<file path="config.mk">
export PLATFORM = ihp-sg13g2
export DESIGN_NAME = vga_console_writer_flat
export DESIGN_NICKNAME = d
export VERILOG_FILES = /design/src/rtl/vga_console_writer_if.sv /design/src/rtl/vga_console_writer.sv /design/src/flat_wrapper.sv
export SDC_FILE = /design/constraint.sdc
export NUM_CORES = 1
export LEC_CHECK = 0
export ABC_AREA = 1
export BUFFER_PORTS_ARGS = -buffer_cell sg13g2_buf_2
export CORE_MARGIN = 22
export CORE_UTILIZATION = 57
export CTS_CLUSTER_DIAMETER = 40
export DETAILED_ROUTE_END_ITERATION = 16
export GPL_TIMING_DRIVEN = 0
export PLACE_DENSITY_LB_ADDON = 0.08
export SYNTH_ARGS = -nofsm -noshare
export SYNTH_HDL_FRONTEND = slang
export SYNTH_SLANG_ARGS = --single-unit
export TNS_END_PERCENT = 1
</file>
<file path="constraint.sdc">
create_clock -name pixel_clk -period 1.5 [get_ports pixel_clk]
set_input_delay 0.3 -clock pixel_clk [delete_from_list [all_inputs] [get_ports pixel_clk]]
set_output_delay 0.3 -clock pixel_clk [all_outputs]
set_load 0.005 [all_outputs]
</file>
<file path="src/rtl/vga_console_writer_if.sv">
// Host byte stream and character-RAM write port of the console writer.
// The master side is the host/RAM, the slave side is the writer itself.
interface vga_console_writer_if #(
  parameter int TEXT_COLUMNS = 10,
  parameter int TEXT_ROWS    = 5
);
  localparam int AW = $clog2(TEXT_COLUMNS * TEXT_ROWS);

  logic [7:0]    in_data;
  logic          in_valid;
  logic          in_ready;
  logic          ram_wr_en;
  logic [AW-1:0] ram_wr_addr;
  logic [7:0]    ram_wr_data;

  modport master (
    output in_data, in_valid,
    input  in_ready, ram_wr_en, ram_wr_addr, ram_wr_data
  );

  modport slave (
    input  in_data, in_valid,
    output in_ready, ram_wr_en, ram_wr_addr, ram_wr_data
  );
endinterface

</file>
<file path="src/rtl/vga_console_writer.sv">
// Text console writer: turns a host byte stream into character-RAM writes,
// tracking a wrapping cursor and clearing the whole screen on reset or form feed.
module vga_console_writer #(
  parameter int          TEXT_COLUMNS = 10,
  parameter int          TEXT_ROWS    = 5,
  parameter logic [7:0]  CLEAR_CHAR   = 8'h20,
  localparam int         AW = $clog2(TEXT_COLUMNS * TEXT_ROWS),
  localparam int         CW = $clog2(TEXT_COLUMNS),
  localparam int         RW = $clog2(TEXT_ROWS)
) (
  input  logic                 pixel_clk,
  input  logic                 reset_n,
  vga_console_writer_if.slave  bus,
  output logic [RW-1:0]        cursor_row,
  output logic [CW-1:0]        cursor_column,
  output logic [AW-1:0]        cursor_address,
  output logic                 busy
);

  localparam logic [7:0]    CHAR_BS   = 8'h08;
  localparam logic [7:0]    CHAR_LF   = 8'h0A;
  localparam logic [7:0]    CHAR_FF   = 8'h0C;
  localparam logic [7:0]    CHAR_CR   = 8'h0D;
  localparam logic [AW-1:0] ADDR_LAST = AW'(TEXT_COLUMNS * TEXT_ROWS - 1);
  localparam logic [AW-1:0] COLS_AW   = AW'(TEXT_COLUMNS);
  localparam logic [CW-1:0] COL_LAST  = CW'(TEXT_COLUMNS - 1);
  localparam logic [RW-1:0] ROW_LAST  = RW'(TEXT_ROWS - 1);

  typedef enum logic {CLEAR, READY} state_t;

  state_t        state_q, state_d;
  logic [AW-1:0] clear_cnt_q, clear_cnt_d;
  logic          wr_en_q, wr_en_d;
  logic [AW-1:0] wr_addr_q, wr_addr_d;
  logic [7:0]    wr_data_q, wr_data_d;
  logic [RW-1:0] row_q, row_d;
  logic [CW-1:0] col_q, col_d;
  logic [AW-1:0] addr_q, addr_d;
  logic          accept;
  logic [RW-1:0] next_row;

  assign accept   = bus.in_valid && (state_q == READY);
  assign next_row = (row_q == ROW_LAST) ? '0 : row_q + 1'b1;

  always_ff @(posedge pixel_clk or negedge reset_n) begin
    if (!reset_n) state_q <= CLEAR;
    else          state_q <= state_d;
  end

  // Clearing ends on the same edge that presents the last address.
  always_comb begin
    state_d = state_q;
    case (state_q)
      CLEAR:   if (clear_cnt_q == ADDR_LAST) state_d = READY;
      READY:   if (accept && bus.in_data == CHAR_FF) state_d = CLEAR;
      default: state_d = CLEAR;
    endcase
  end

  always_comb begin
    bus.in_ready = (state_q == READY);
    busy         = (state_q == CLEAR);
    clear_cnt_d  = clear_cnt_q;
    wr_en_d      = 1'b0;
    wr_addr_d    = wr_addr_q;
    wr_data_d    = wr_data_q;
    row_d        = row_q;
    col_d        = col_q;
    addr_d       = addr_q;
    if (state_q == CLEAR) begin
      wr_en_d     = 1'b1;
      wr_addr_d   = clear_cnt_q;
      wr_data_d   = CLEAR_CHAR;
      clear_cnt_d = (clear_cnt_q == ADDR_LAST) ? '0 : clear_cnt_q + 1'b1;
    end else if (accept) begin
      // The linear address is kept incrementally alongside row/column.
      case (bus.in_data)
        CHAR_CR: begin
          col_d  = '0;
          addr_d = addr_q - AW'(col_q);
        end
        CHAR_LF: begin
          col_d  = '0;
          row_d  = next_row;
          addr_d = (row_q == ROW_LAST) ? '0 : addr_q - AW'(col_q) + COLS_AW;
        end
        CHAR_BS: begin
          if (col_q != '0) begin
            col_d     = col_q - 1'b1;
            addr_d    = addr_q - 1'b1;
            wr_en_d   = 1'b1;
            wr_addr_d = addr_q - 1'b1;
            wr_data_d = CLEAR_CHAR;
          end
        end
        CHAR_FF: begin
          row_d       = '0;
          col_d       = '0;
          addr_d      = '0;
          clear_cnt_d = '0;
        end
        default: begin
          wr_en_d   = 1'b1;
          wr_addr_d = addr_q;
          wr_data_d = bus.in_data;
          if (col_q == COL_LAST) begin
            col_d = '0;
            row_d = next_row;
          end else begin
            col_d = col_q + 1'b1;
          end
          addr_d = (addr_q == ADDR_LAST) ? '0 : addr_q + 1'b1;
        end
      endcase
    end
  end

  always_ff @(posedge pixel_clk or negedge reset_n) begin
    if (!reset_n) begin
      clear_cnt_q <= '0;
      wr_en_q     <= 1'b0;
      wr_addr_q   <= '0;
      wr_data_q   <= '0;
      row_q       <= '0;
      col_q       <= '0;
      addr_q      <= '0;
    end else begin
      clear_cnt_q <= clear_cnt_d;
      wr_en_q     <= wr_en_d;
      wr_addr_q   <= wr_addr_d;
      wr_data_q   <= wr_data_d;
      row_q       <= row_d;
      col_q       <= col_d;
      addr_q      <= addr_d;
    end
  end

  assign bus.ram_wr_en   = wr_en_q;
  assign bus.ram_wr_addr = wr_addr_q;
  assign bus.ram_wr_data = wr_data_q;
  assign cursor_row      = row_q;
  assign cursor_column   = col_q;
  assign cursor_address  = addr_q;

endmodule

</file>
<file path="src/flat_wrapper.sv">
// flat-port wrapper written by rule: the top's interface ports become plain ports
module vga_console_writer_flat 
#(
  parameter int          TEXT_COLUMNS = 10,
  parameter int          TEXT_ROWS    = 5,
  parameter logic [7:0]  CLEAR_CHAR   = 8'h20,
  localparam int         AW = $clog2(TEXT_COLUMNS * TEXT_ROWS),
  localparam int         CW = $clog2(TEXT_COLUMNS),
  localparam int         RW = $clog2(TEXT_ROWS)
)
  (pixel_clk, reset_n, cursor_row, cursor_column, cursor_address, busy, bus_in_data, bus_in_valid, bus_in_ready, bus_ram_wr_en, bus_ram_wr_addr, bus_ram_wr_data);
  vga_console_writer_if #(.TEXT_COLUMNS(TEXT_COLUMNS), .TEXT_ROWS(TEXT_ROWS)) bus_i ();
  input  logic pixel_clk;
  input  logic reset_n;
  output logic [RW-1:0] cursor_row;
  output logic [CW-1:0] cursor_column;
  output logic [AW-1:0] cursor_address;
  output logic busy;
  input wire logic [$bits(bus_i.in_data)-1:0] bus_in_data;
  input wire logic [$bits(bus_i.in_valid)-1:0] bus_in_valid;
  output wire logic [$bits(bus_i.in_ready)-1:0] bus_in_ready;
  output wire logic [$bits(bus_i.ram_wr_en)-1:0] bus_ram_wr_en;
  output wire logic [$bits(bus_i.ram_wr_addr)-1:0] bus_ram_wr_addr;
  output wire logic [$bits(bus_i.ram_wr_data)-1:0] bus_ram_wr_data;
  assign bus_i.in_data = bus_in_data;
  assign bus_i.in_valid = bus_in_valid;
  assign bus_in_ready = bus_i.in_ready;
  assign bus_ram_wr_en = bus_i.ram_wr_en;
  assign bus_ram_wr_addr = bus_i.ram_wr_addr;
  assign bus_ram_wr_data = bus_i.ram_wr_data;
  vga_console_writer #(.TEXT_COLUMNS(TEXT_COLUMNS), .TEXT_ROWS(TEXT_ROWS), .CLEAR_CHAR(CLEAR_CHAR)) u_core (.pixel_clk(pixel_clk), .reset_n(reset_n), .bus(bus_i), .cursor_row(cursor_row), .cursor_column(cursor_column), .cursor_address(cursor_address), .busy(busy));
endmodule
</file>
Word level (Yosys, flattened, before mapping)
Index checks and enable logic that the tools add are counted.

cells by class
  $add $sub $neg = 8
  equal/unequal tests = 13
  muxes and demuxes = 28
  bitwise logic cells = 2
  reductions and logical operators = 10

operator list
  operator                                                               count
  6-bit two-way mux                                                      9
  8-bit by 4-bit equality test with 1-bit output, second input constant  4
  8-bit two-way mux                                                      3
  6-bit case mux with 4 select lines                                     1
  8-bit case mux with 2 select lines                                     1
  6-bit by 1-bit adder with 6-bit output, second input constant          2
  6-bit equality test, second input constant                             2
  6-bit case mux with 2 select lines                                     1
  3-bit case mux with 3 select lines                                     1
  4-bit two-way mux                                                      2
  4-bit case mux with 2 select lines                                     1
  6-bit by 4-bit adder with 6-bit output, second input constant          1
  3-bit two-way mux                                                      2
  2-bit != test, second input constant                                   3
  3-bit AND reduction                                                    2
  6-bit by 1-bit subtractor with 6-bit output, second input constant     1
  6-bit by 4-bit subtractor with 6-bit output                            1
  1-bit two-way mux                                                      5
  4-bit by 1-bit adder with 4-bit output, second input constant          1
  4-bit equality test, second input constant                             1
  1-bit case mux with 2 select lines                                     2
  4-bit AND reduction                                                    1
  4-bit nonzero test                                                     1
  4-bit by 1-bit subtractor with 4-bit output, second input constant     1
  10 further kinds                                                       12

word-level totals
  bits in registers = 35
  input port bits = 11
  output and inout bits = 30
  word-level logic and storage cells = 69

Depth between registers and ports, before layout
Gate-level depths: netlist of the first run.

  word-level depth = 5
  mapped depth = 13
  depth with buffers taken out = 12

Worst setup path before layout of the first run
OpenSTA, ideal clock, no wires.

  path kind = in2reg
  start point = in bus_in_data[5]
  end point = reg u_core.wr_data_q[0] (netlist: u_core.bus.ram_wr_data[0])
  setup time = 0.128 ns
  arrival time = 1.194 ns
  required time = 1.372 ns
  path slack = 0.178 ns
  stages on the path = 13
  path buffers = 2
  cell sequence = inv_2 > nand2_2 > nor4_2 > nand3_1 > buf_4 > inv_8 > a21oi_2 > nand2_2 > nand2_2 > inv_4 > buf_8 > nand2_2 > o21ai_1

between the ends
  cells in the longest elaborated chain, start to end = 5
  elaborated cells between the ends (all ways) = 11
  those cells by class = 6 x eq/ne; 3 x mux; 2 x reduce/logical

RTL lines
  item                                            RTL line                   source
  start, declared                                 flat_wrapper.sv:19         input wire logic [$bits(bus_i.in_data)-1:0] bus_in_data;
  8-bit by 4-bit equality test with 1-bit output  vga_console_writer.sv:77   case (bus.in_data)
  3-bit OR reduction (no line)                    n/a
  8-bit case mux with 2 select lines              vga_console_writer.sv:77
  8-bit two-way mux                               vga_console_writer.sv:75   end else if (accept) begin
  8-bit two-way mux                               vga_console_writer.sv:70   if (state_q == CLEAR) begin
  end signal, assigned                            vga_console_writer.sv:131  wr_data_q <= wr_data_d;
  end, declared                                   vga_console_writer.sv:35   logic [7:0] wr_data_q, wr_data_d;

Several ways; a longest one is shown, not always the timed one. The select of a mux whose other input is x is not followed.
A chain may end at the register's enable or synchronous reset.

Final worst setup path of the first run
  start point = in bus_in_data[5]
  end point = reg u_core.wr_data_q[2] (netlist: u_core.bus.ram_wr_data[2])

The elaborated chain is that of the path after synthesis.

==> results.rst, run 1 <==
.. list-table::
   :header-rows: 1

   * - Metric
     - Value
   * - Num ports
     - 41
   * - Core box area
     - 6990 sq um
   * - Sum of routed wire length over all layers
     - 8.70 mm
   * - Final net count
     - slightly below 400
   * - Clock root cell
     - sg13g2_buf_4
   * - Hold Buf Count CTS
     - 0
   * - Setup repair after global routing missed its margin
     - true
   * - Sequential Area
     - ~1700 sq um
   * - First-pass GRT wire length
     - roughly 14 mm
   * - Row Count
     - 22
   * - Number of tap cells inserted
     - 0
   * - Via count of the first global-routing pass
     - ~2200
   * - Average detailed-routed wire length per instance
     - roughly 23 um
   * - Final setup violation count
     - 0
   * - Cell variety after synth
     - 30
   * - DIE WIDTH
     - around 130 um
   * - CTS tree
     - built
   * - Remaining number of nets flagged by the antenna check after routing
     - 0
   * - Final weighted congestion of routability-driven global placement
     - between 0.4 and 0.5
   * - Transition time at the pin with the least slew margin
     - between 0.2 and 0.3 ns
   * - Number of vias per cell after detailed routing
     - 5.95
   * - Crit-path most repeated cell
     - sg13g2_nand2_2
   * - Max-fanout violation count
     - 0
   * - Yosys reg bits
     - 35
   * - Netlist area before placement
     - a little over 4000 sq um
   * - DR iter-0 viols
     - ~110
   * - Total Die Area
     - between 15000 and 20000 sq um
   * - Fillers
     - 375
   * - Crit Path Class
     - in -> reg
   * - Clk buf depth
     - 2
   * - Crit path required time
     - between 1.5 and 2 ns
   * - Cell family contributing the most delay on the critical path
     - simple AND/OR/NAND/NOR gates
   * - H-tree level count
     - 3
   * - Overall die height
     - 128 um
   * - Status
     - finished clean
   * - Worst skew pair latency
     - 0.22 ns
   * - Initial antenna violation count
     - 0
   * - Worst-path cell chain
     - buf_2, inv_2, nand2_2, nor4_2, buf_1, nand3_1, nand2_2, nor2_1, nand2_2, nand2_2, buf_4, inv_4, buf_8, buf_4, nand2_2, o21ai_1
   * - Maximum number of pins on one net before global-route repair
     - 9
   * - Crit path buf inv count
     - 7
   * - Arr. time, crit path
     - 1.51 ns
   * - Max Transition Viols Final
     - 0
   * - IR Drop Worst-Case VDD
     - between 6 and 7 mV
   * - Mean Syn Cell Area
     - ~13 sq um
   * - Share of the cycle needed by the critical path after routing
     - 0.952
   * - Most common library cell in the layout ignoring fill and taps
     - sg13g2_nand2_1
   * - Final critical-path required period
     - roughly 1.4 ns
   * - Drt drc
     - 0
   * - Max-cap violations
     - 0
   * - Antenna diode count
     - 0
   * - Crit end category
     - flip-flop
   * - Total half-perimeter wirelength after legalization and detailed placement
     - about 7 mm
   * - Area of the multi-input gates
     - 2000 sq um
   * - Post-route setup slack
     - 0.0723 ns
   * - Count of buffers inserted at the top-level ports
     - 40
   * - Post-synthesis net count
     - approximately 320
   * - Placed instance area
     - 4510 sq um
   * - Cell with the biggest individual delay on the critical path
     - sg13g2_nor4_2
   * - # clock sinks
     - 35
   * - Total CTS buffers
     - 9
   * - Final hold slack
     - approximately 0.26 ns
   * - Initial core utilization
     - 0.581
   * - Total power divided by cell area
     - approximately 800 nW/um^2
   * - Worst Setup Slack post-DPL
     - -0.432 ns
   * - Combined global-route utilization of all metal layers
     - 0.0746
   * - Maximum fanout count along the critical path
     - 8
   * - Leakage power total
     - 163 nW
   * - Relative slew margins
     - 0.882
   * - Highest-count cells in the layout ignoring fill and taps
     - sg13g2_nand2_1, sg13g2_inv_1, sg13g2_buf_2, sg13g2_nor2_1, sg13g2_o21ai_1
   * - Maximum clock frequency
     - 700 MHz
   * - Number of warning messages in the yosys log
     - 1
   * - Sequential element share of the synthesized area
     - 0.423
   * - Post-layout power
     - approximately 3.8 mW
   * - Share of cells above drive strength 1
     - 0.215
   * - Total via count after detailed routing
     - approximately 2300
   * - Overflow after GRT
     - 0
   * - Classification of the worst-slack hold path
     - in -> reg
   * - Largest clock skew in the final design
     - 0.00462 ns
   * - Final Instance Area
     - 4740 sq um
   * - Clock-pin slew on the worst setup and hold paths
     - around 0.040 ns
   * - Pre-antenna DRT Iters
     - 4
   * - Crit path largest cell delay
     - 0.14 ns
   * - Count of endpoints failing hold in the final timing report
     - 0
   * - Type of element launching the critical path
     - primary input
   * - Gate Count Post-Synth
     - roughly 310
   * - Post-synthesis to final-layout area growth
     - 16.8%
==> metrics by stage <==
| stage | cells | util | setup TNS [ns] |
|---|---|---|---|
| floorplan | 311 | - | 0 |
| global placement | 351 | 0.633 | -1.21 |
| detailed placement | 364 | 0.646 | -4.58 |
| CTS | 381 | 0.673 | 0 |
| global route | 382 | 0.678 | -0.108 |
| finish | 382 | 0.678 | 0 |
==> layer usage <==
| layer | vias to the layer above | global-route usage | part of all wire | wire, um |
|---|---|---|---|---|
| Metal5 | - | 0 | 0 | 0 |
| Metal2 | 1012 | 0.184 | 0.50 | 4330 |
| Metal4 | 0 | 0 | 0.045 | 394 |
| Metal1 | 1188 | - | - | - |
| Metal3 | 72 | 0.122 | 0.46 | 3980 |
==> timing repair <==
item | in CTS | in global routing
setup buffers | 3 | 1
setup endpoints to repair | 9 | 14
pin swaps | 3 | 3
resized for setup | 3 | 11
endpoints found under the hold margin | 0 | 0
==> area by class of cell <==
class	count	share of cell area
sequential	35	0.363
clock inverter	5	0.00574
timing repair buffer	57	0.106
inverter	47	0.0597
multi-input combinational	223	0.423
buffer	6	0.0149
clock buffer	9	0.0276
==> cell families after synthesis <==
family / synth area share
flops: 0.423
simple gates: 0.300
xor+xnor: 0.0358
buf+inv: 0.0863
compound gates: 0.156
==> state kept, by name (all words and copies together) (netlist names) <==
register,cells
u_core.bus.in_ready,1
u_core.bus.ram_wr_addr,6
u_core.bus.ram_wr_data,8
u_core.bus.ram_wr_en,1
u_core.clear_cnt_q,6
u_core.cursor_address,6
u_core.cursor_column,4
u_core.cursor_row,3
==> power by group <==
part / switching (mW) / total [mW] / internal [mW]
registers: 0.219 / 1.91 / 1.69
clock network: 0.229 / 0.459 / 0.230
logic: 0.818 / 1.41 / 0.592
==> Yosys cell counts, drive strengths merged <==
library cell  count  area, sq um
nand2            62          486
inv              47          279
nor2             43          312
dfrbpq           35         1710
o21ai            34          308
a21oi            22          205
nand3            16          145
nor3              8         72.6
a22oi             7         75.9
xnor2             7          102
buf               6         70.8
nand4             6         65.3
nor4              4         54.4
nor2b             3         27.2
xor2              3         43.5
a221oi            2         29.0
nand2b            2         18.1
a21o              1         12.7
and2              1         9.07
and3              1         12.7
nand3b            1         12.7
==> tightest hold or removal path: stages <==
cell,delay (ns)
sg13g2_buf_2,0.07
sg13g2_nand2_1,0.04
sg13g2_o21ai_1,0.04
==> worst paths after layout <==
path	endpoint	depth (start not counted)	slack [ns]	start
max in group asynchronous	u_core.bus.ram_wr_addr[0]	3	0.72	reset_n
hold / removal	u_core.bus.ram_wr_data[3]	3	0.26	bus_in_data[3]
min in group asynchronous	u_core.cursor_address[2]	2	0.44	reset_n
hold reg to reg	u_core.bus.ram_wr_data[4]	2	0.29	u_core.bus.ram_wr_data[4]
setup / recovery	u_core.bus.ram_wr_data[2]	16	0.07	bus_in_data[5]
setup reg to reg	u_core.bus.ram_wr_data[2]	14	0.12	u_core.cursor_column[1]
(Power assumes the default switching activity.)
==> run 2, diff against run 1 <==
--- a/config.mk
+++ b/config.mk
@@ -8,7 +8,7 @@
 export ABC_AREA = 1
 export BUFFER_PORTS_ARGS = -buffer_cell sg13g2_buf_2
 export CORE_MARGIN = 22
-export CORE_UTILIZATION = 57
+export CORE_UTILIZATION = 39
 export CTS_CLUSTER_DIAMETER = 40
 export DETAILED_ROUTE_END_ITERATION = 16
 export GPL_TIMING_DRIVEN = 0
==> run 2 against run 1 <==
Compared with the run above:
- utilization decreased by 19 points
- worst setup slack improved by 0.017 ns
- global-route usage shrank 1.5 points
- total power is 0.72% higher
- critical path depth grew 1
- sequential power is essentially flat
- clock skew is essentially flat
- clock-buffer cell count did not move
- combinational power about the same
- register-to-register slack gained 0.02 ns
- critical endpoint is now u_core.bus.ram_wr_data[4]
==> results.rst, run 2 (same netlist as run 1, synthesis figures left out) <==
.. list-table::
   :header-rows: 1

   * - Metric
     - Value
   * - Crit-path most repeated cell
     - sg13g2_nand2_2
   * - Overflow after GRT
     - 0 (unchanged)
   * - Largest clock skew in the final design
     - 0.00500 ns (+0.000387 ns)
   * - Maximum fanout count along the critical path
     - 8 (unchanged)
   * - Path depth of the worst reg2reg path
     - 10 (-4)
   * - Reg-to-reg setup timing slack
     - 0.14 ns (+0.02 ns)
   * - Maximum number of pins on one net before global-route repair
     - 9 (unchanged)
   * - Wire length on Metal4
     - 177 um (-55%)
   * - Area of the multi-input gates
     - 2010 sq um (+0.27%)
   * - Most common library cell in the layout ignoring fill and taps
     - sg13g2_nand2_1
   * - Worst skew pair latency
     - 0.23 ns (about the same)
   * - Crit path buf inv count
     - 9 (+2)
   * - Launch point of the worst reg-to-reg path
     - u_core.cursor_address[1]
   * - Placed cell count
     - 364 (unchanged)
   * - Final net count
     - 397 (+1.8%)
   * - Max Transition Viols Final
     - 0 (unchanged)
   * - Num ports
     - 41 (unchanged)
   * - Total Die Area
     - 21300 sq um (+29%)
   * - Final critical-path required period
     - 1.41 ns (-0.0170 ns)
   * - Flip-flop count of the largest register, all copies and words added
     - 8 (unchanged)
   * - Pre-antenna DRT Iters
     - 4 (unchanged)
   * - Worst R2R End
     - u_core.cursor_address[4]
   * - Core box area
     - 10000 sq um (+43%)
   * - Proportion of power drawn by flip-flops and latches
     - 0.501 (-0.004)
   * - Count of endpoints failing hold in the final timing report
     - 0 (unchanged)
   * - Max-fanout violation count
     - 0 (unchanged)
   * - Transition time at the pin with the least slew margin
     - 0.307 ns (+0.0106 ns)
   * - Setup repair after global routing missed its margin
     - true
   * - Initial antenna violation count
     - 0 (unchanged)
   * - Cell with the biggest individual delay on the critical path
     - sg13g2_nor4_2
   * - Total power divided by cell area
     - 787 nW/um^2 (-1.3%)
   * - H-tree level count
     - 3 (unchanged)
   * - Final setup violation count
     - 0 (unchanged)
   * - Crit path required time
     - 1.60 ns (about the same)
   * - DR iter-0 viols
     - 117 (+4.5%)
   * - Number of cells on the worst hold path
     - 3 (unchanged)
   * - Fraction of power consumed by combinational cells
     - 0.377 (+0.004)
   * - Internal power of the cells
     - 2.52 mW (+0.29%)
   * - Crit path largest cell delay
     - 0.17 ns (+0.03 ns)
   * - Remaining number of nets flagged by the antenna check after routing
     - 0 (unchanged)
   * - Post-synthesis to final-layout area growth
     - 19.2%
   * - Drt drc
     - 0 (unchanged)
   * - Via count of the first global-routing pass
     - 2249 (+1.4%)
   * - Relative slew margins
     - 0.878 (-0.00424)
   * - Total half-perimeter wirelength after legalization and detailed placement
     - 7.26 mm (+4.1%)
   * - Post-layout power
     - 3.81 mW (+0.72%)
   * - Arr. time, crit path
     - 1.51 ns (about the same)
   * - Row Count
     - 26 (+18%)
   * - Sum of routed wire length over all layers
     - 9.26 mm (+6.5%)
   * - Worst-path cell chain
     - buf_2, inv_2, nand2_2, nor4_2, buf_1, nand3_1, buf_4, inv_2, nor2_1, nand2_2, nand2_2, buf_8, inv_4, buf_8, buf_8, nand2_2, o21ai_1
   * - Metal2 Routed Length
     - 4.82 mm (+11%)
   * - Share of cells above drive strength 1
     - 0.211 (-0.00386)
   * - Number of tap cells inserted
     - 0 (unchanged)
   * - Max-cap violations
     - 0 (unchanged)
   * - Clk buf depth
     - 2 (unchanged)
   * - Worst Hold Endpoint
     - u_core.bus.ram_wr_data[6]
   * - Overall die height
     - 146 um (+14%)
   * - Clock root cell
     - sg13g2_buf_4
   * - Top routing layer in use
     - Metal4
   * - Crit end category
     - flip-flop
   * - Leakage power total
     - 338 nW (+110%)
   * - Count of buffers inserted at the top-level ports
     - 40 (unchanged)
   * - Total CTS buffers
     - 9 (unchanged)
   * - First-pass GRT wire length
     - 14.2 mm (+3.7%)
   * - Switching Power
     - 1.29 mW (+1.5%)
   * - Initial core utilization
     - 0.406 (-0.175)
   * - CTS tree
     - built
   * - Cell family contributing the most delay on the critical path
     - buffers and inverters
   * - Status
     - finished clean
   * - Average detailed-routed wire length per instance
     - 23.8 um (+4.5%)
   * - Fillers
     - 646 (+72%)
   * - Share of total power in the clock network
     - 0.122 (about the same)
   * - Count of placed standard cells in the final layout, fillers left out
     - 389 (+1.8%)
   * - Antenna diode count
     - 0 (unchanged)
   * - Clock-pin slew on the worst setup and hold paths
     - 0.04 ns (about the same)
   * - Highest-count cells in the layout ignoring fill and taps
     - sg13g2_nand2_1, sg13g2_inv_1, sg13g2_buf_2, sg13g2_nor2_1
   * - Combined global-route utilization of all metal layers
     - 0.0595 (-0.0151)
   * - Type of element launching the critical path
     - primary input
   * - Crit Path Class
     - in -> reg
   * - HP Start
     - bus_in_data[6]
   * - Net switching fraction of the power
     - 0.338 (+0.00276)
   * - Share of the cycle needed by the critical path after routing
     - 0.940 (-0.0113)
   * - Detailed-routed wire length on Metal3
     - 4.26 mm (+7.1%)
   * - Sequential Area
     - 1720 sq um (-0.21%)
   * - DIE WIDTH
     - 146 um (+14%)
   * - Maximum clock frequency
     - 709 MHz (+1.2%)
   * - # clock sinks
     - 35 (unchanged)
   * - IR Drop Worst-Case VDD
     - 4.61 mV (-24%)
   * - Total via count after detailed routing
     - 2295 (+1.0%)
   * - Classification of the worst-slack hold path
     - in -> reg
   * - Number of vias per cell after detailed routing
     - 5.90 (-0.81%)
   * - Final weighted congestion of routability-driven global placement
     - 0.504 (+2.3%)
==> run 2: cell types whose count changed in the layout (fill, tap and decap cells not counted) <==
cell	delta
sg13g2_a21oi_2	+1
sg13g2_inv_2	-1
sg13g2_dfrbpq_1	+2
sg13g2_buf_8	+3
sg13g2_dfrbpq_2	-2
sg13g2_a21oi_1	-1
sg13g2_buf_2	-1
sg13g2_inv_1	+1
sg13g2_buf_1	+5
==> run 2: metal layers <==
layer   up-vias  track usage
Metal2     1057        0.145
Metal4        0            0
Metal5        -            0
Metal1     1207            -
Metal3       31       0.0982
==> run 2: area by class of cell <==
class	count	share of cell area
clock buffers	9	0.0270
plain buffers	6	0.0165
multi-input cells	223	0.415
flip-flops and latches	35	0.355
repair buffers	64	0.123
inverters	47	0.0581
clock inverters	5	0.00563
==> run 2: how the worst max path moves through the flow <==
stage	startpoint	to	slack (ns)	depth (start not counted)
6_report	bus_in_data[5]	u_core.bus.ram_wr_data[4]	0.09	17
4_1_cts	bus_in_data[5]	u_core.bus.ram_wr_data[1]	0.01	15
5_1_grt	u_core.cursor_address[1]	u_core.cursor_address[4]	-0.02	10
3_5_place_dp	bus_in_data[5]	u_core.bus.ram_wr_data[1]	-0.46	15
3_3_place_gp	bus_in_data[5]	u_core.bus.ram_wr_data[1]	-0.15	13
2_1_floorplan	bus_in_data[5]	u_core.bus.ram_wr_data[0]	0.18	13
==> run 2: what timing repair did <==
item	in CTS	in global routing
setup buffers	2	9
resized for setup	5	11
hold buffers	0	0
endpoints found under the setup margin	11	12
pin swaps	2	4
cloned	0	0
==> run 2: through the flow <==
step	util	hold slack, ns	setup WS [ns]	cell area (sq um)	setup TNS [ns]
global placement	0.442	0.275	-0.153	4420	-2.08
finish	0.484	0.257	0.0893	4840	0
detailed placement	0.451	0.281	-0.463	4510	-5.27
floorplan	-	0.276	0.178	4060	0
CTS	0.470	0.246	0.0123	4700	0
global route	0.484	0.246	-0.0196	4840	-0.0216
==> run 2: worst min-delay path, cell delays in order <==
cell and delay [ns]:
sg13g2_buf_2 0.06, sg13g2_inv_2 0.03, sg13g2_o21ai_1 0.05
==> run 2: power groups by stage <==
stage                     sequential (mW)  clock, mW  combinational [mW]
after floorplan                      1.86          0               0.944
after global placement               1.91          0                1.37
after detailed placement             1.91          0                1.40
after CTS                            1.90      0.485                1.42
after global routing                 1.94      0.519                1.61
final                                1.91      0.464                1.44
==> run 3, diff against run 2 <==
==> constraint.sdc (replaced) <==
create_clock -name pixel_clk -period 1.3 [get_ports pixel_clk]
set_input_delay 0.26 -clock pixel_clk [delete_from_list [all_inputs] [get_ports pixel_clk]]
set_output_delay 0.26 -clock pixel_clk [all_outputs]
set_load 0.005 [all_outputs]
==> run 3 against run 2 <==
Compared with the run above:
- critical path type unchanged
- clock-buffer cell count unchanged
- clock power increased by 16%
- worst setup slack worse by 0.062 ns
- final cell count increased by 1.3%
- die area did not move
- non-clock buffer count is 5 higher
- largest power group unchanged
- critical path depth shrank 1
==> results.rst, run 3 (same netlist as run 1, synthesis figures left out) <==
.. list-table::
   :header-rows: 1

   * - Metric
     - Value
   * - Clock root cell
     - sg13g2_buf_4
   * - Setup repair after global routing missed its margin
     - true
   * - IR Drop Worst-Case VDD
     - 6.08 mV (+32%)
   * - First-pass GRT wire length
     - 14.3 mm (+1.2%)
   * - Max-cap violations
     - 0 (unchanged)
   * - Clock-pin slew on the worst setup and hold paths
     - 0.04 ns (about the same)
   * - Overall die height
     - 146 um (unchanged)
   * - Count of endpoints failing hold in the final timing report
     - 0 (unchanged)
   * - Leakage power total
     - 334 nW (-1.3%)
   * - DR iter-0 viols
     - 152 (+30%)
   * - Total half-perimeter wirelength after legalization and detailed placement
     - 7.26 mm (unchanged)
   * - Core box area
     - 10000 sq um (unchanged)
   * - Final critical-path required period
     - roughly 1.3 ns
   * - Total CTS buffers
     - 9 (unchanged)
   * - Final setup violation count
     - 0 (unchanged)
   * - Clk buf depth
     - 2 (unchanged)
   * - Overflow after GRT
     - 0 (unchanged)
   * - Post-route setup slack
     - 0.0276 ns (-0.0617 ns)
   * - Count of buffers inserted at the top-level ports
     - 40 (unchanged)
   * - Most common library cell in the layout ignoring fill and taps
     - sg13g2_nand2_1
   * - Crit end category
     - flip-flop
   * - DIE WIDTH
     - 146 um (unchanged)
   * - Highest-count cells in the layout ignoring fill and taps
     - sg13g2_nand2_1, sg13g2_buf_2, sg13g2_inv_1, sg13g2_nor2_1, sg13g2_o21ai_1
   * - Hold Buf Count CTS
     - 0 (unchanged)
   * - Maximum fanout count along the critical path
     - 8 (unchanged)
   * - Share of the cycle needed by the critical path after routing
     - 0.979
   * - Remaining number of nets flagged by the antenna check after routing
     - 0 (unchanged)
   * - Maximum number of pins on one net before global-route repair
     - 9 (unchanged)
   * - Num ports
     - 41 (unchanged)
   * - Max Transition Viols Final
     - 0 (unchanged)
   * - Post-layout power
     - 4.50 mW (+18%)
   * - Initial antenna violation count
     - 0 (unchanged)
   * - Relative slew margins
     - 0.896 (+0.0186)
   * - Drt drc
     - 0 (unchanged)
   * - Arr. time, crit path
     - 1.37 ns (-0.14 ns)
   * - H-tree level count
     - 3 (unchanged)
   * - Crit Path Class
     - in -> reg
   * - Type of element launching the critical path
     - primary input
   * - Initial core utilization
     - 0.406 (unchanged)
   * - CTS tree
     - built
   * - Row Count
     - 26 (unchanged)
   * - Final net count
     - 402 (+1.3%)
   * - Total Die Area
     - 21300 sq um (unchanged)
   * - Placed instance area
     - 4510 sq um (unchanged)
   * - Crit path required time
     - 1.40 ns (-0.20 ns)
   * - Transition time at the pin with the least slew margin
     - 0.260 ns (-0.0467 ns)
   * - Classification of the worst-slack hold path
     - in -> reg
   * - Largest clock skew in the final design
     - 0.00674 ns (+0.00174 ns)
   * - Status
     - finished clean
   * - Antenna diode count
     - 0 (unchanged)
   * - # clock sinks
     - 35 (unchanged)
   * - Flip-flop count of the largest register, all copies and words added
     - 8 (unchanged)
   * - Total power divided by cell area
     - 900 nW/um^2 (+14%)
   * - Pre-antenna DRT Iters
     - 4 (unchanged)
   * - Worst skew pair latency
     - 0.23 ns (about the same)
   * - Post-synthesis to final-layout area growth
     - 23.2%
   * - Max-fanout violation count
     - 0 (unchanged)
   * - Number of tap cells inserted
     - 0 (unchanged)
   * - Share of cells above drive strength 1
     - 0.246 (+0.0354)
   * - Maximum clock frequency
     - slightly below 800 MHz
   * - Average detailed-routed wire length per instance
     - 23.7 um (-0.55%)
   * - Combined global-route utilization of all metal layers
     - 0.0602 (+0.000657)
   * - Sum of routed wire length over all layers
     - 9.33 mm (+0.72%)
   * - Final weighted congestion of routability-driven global placement
     - 0.504 (unchanged)
   * - Total via count after detailed routing
     - 2309 (+0.61%)
   * - Final Instance Area
     - 5000 sq um (+3.3%)
   * - Number of vias per cell after detailed routing
     - 5.86 (-0.67%)
   * - Via count of the first global-routing pass
     - 2310 (+2.7%)
   * - Worst Setup Slack post-DPL
     - -0.623 ns (-0.160 ns)
[run 3: changes by cell type in the layout (fill, tap and decap cells not counted), moves of 4 or more]
cell / delta
sg13g2_dfrbpq_2: +5
sg13g2_nor2_1: -5
sg13g2_nor2_2: +5
sg13g2_buf_1: +4
sg13g2_dfrbpq_1: -5
[run 3: layout make-up]
cell class	instances	area [sq um]
clock inverter	5	27.2
fill	628	5000
timing repair buffer	69	702
clock buffer	9	131
inverter	47	301
buffer	6	79.8
multi-input combinational	223	2030
sequential	35	1730
[run 3: where the power goes]
| part | internal, mW | switching (mW) | total (mW) |
|---|---|---|---|
| combinational | 0.753 | 0.992 | 1.75 |
| sequential | 1.96 | 0.258 | 2.22 |
| clock | 0.265 | 0.272 | 0.537 |
| total | 2.97 | 1.52 | 4.50 |
[run 3: repair_timing]
item	4_1_cts	5_1_grt
setup buffers	10	6
endpoints found under the setup margin	25	24
pin swaps	9	8
resized for setup	30	9
[run 3: stage by stage]
stage          hold WS (ns)   util  TNS (ns)  cells
2_1_floorplan         0.276      -         0    311
3_3_place_gp          0.275  0.442     -6.76    351
3_5_place_dp          0.281  0.451    -10.46    364
4_1_cts               0.188  0.493  -0.00286    388
5_1_grt               0.186  0.500    -0.410    394
6_report              0.199  0.500         0    394
[run 3: worst paths after layout]
check / from / end / slack [ns] / cells past startpoint
max: bus_in_data[6] / u_core.bus.ram_wr_data[1] / 0.03 / 16
min: bus_in_data[6] / u_core.bus.ram_wr_data[6] / 0.20 / 3
max reg2reg: u_core.cursor_column[1] / u_core.cursor_address[5] / 0.03 / 11
min reg2reg: u_core.bus.ram_wr_data[7] / u_core.bus.ram_wr_data[7] / 0.29 / 2
max in group asynchronous: reset_n / u_core.bus.ram_wr_data[4] / 0.23 / 5
min in group asynchronous: reset_n / u_core.cursor_row[2] / 0.35 / 2
[run 3: critical path, cell delays in order]
cell	delay [ns]
sg13g2_buf_16	0.06
sg13g2_inv_8	0.02
sg13g2_nand2_2	0.05
sg13g2_nor4_2	0.13
sg13g2_nand3_1	0.15
sg13g2_buf_8	0.12
sg13g2_inv_8	0.04
sg13g2_a21oi_2	0.07
sg13g2_nand2_2	0.05
sg13g2_nand2_2	0.06
sg13g2_buf_8	0.10
sg13g2_inv_4	0.03
sg13g2_buf_8	0.07
sg13g2_buf_16	0.07
sg13g2_nand2_2	0.04
sg13g2_o21ai_1	0.04
[run 3: per-layer routing]
metal   vias up  GRT usage  wire, um
Metal3       44     0.0995      4300
Metal1     1214          -         -
Metal5        -          0         0
Metal4        0    0.00261       229
Metal2     1051      0.144      4800
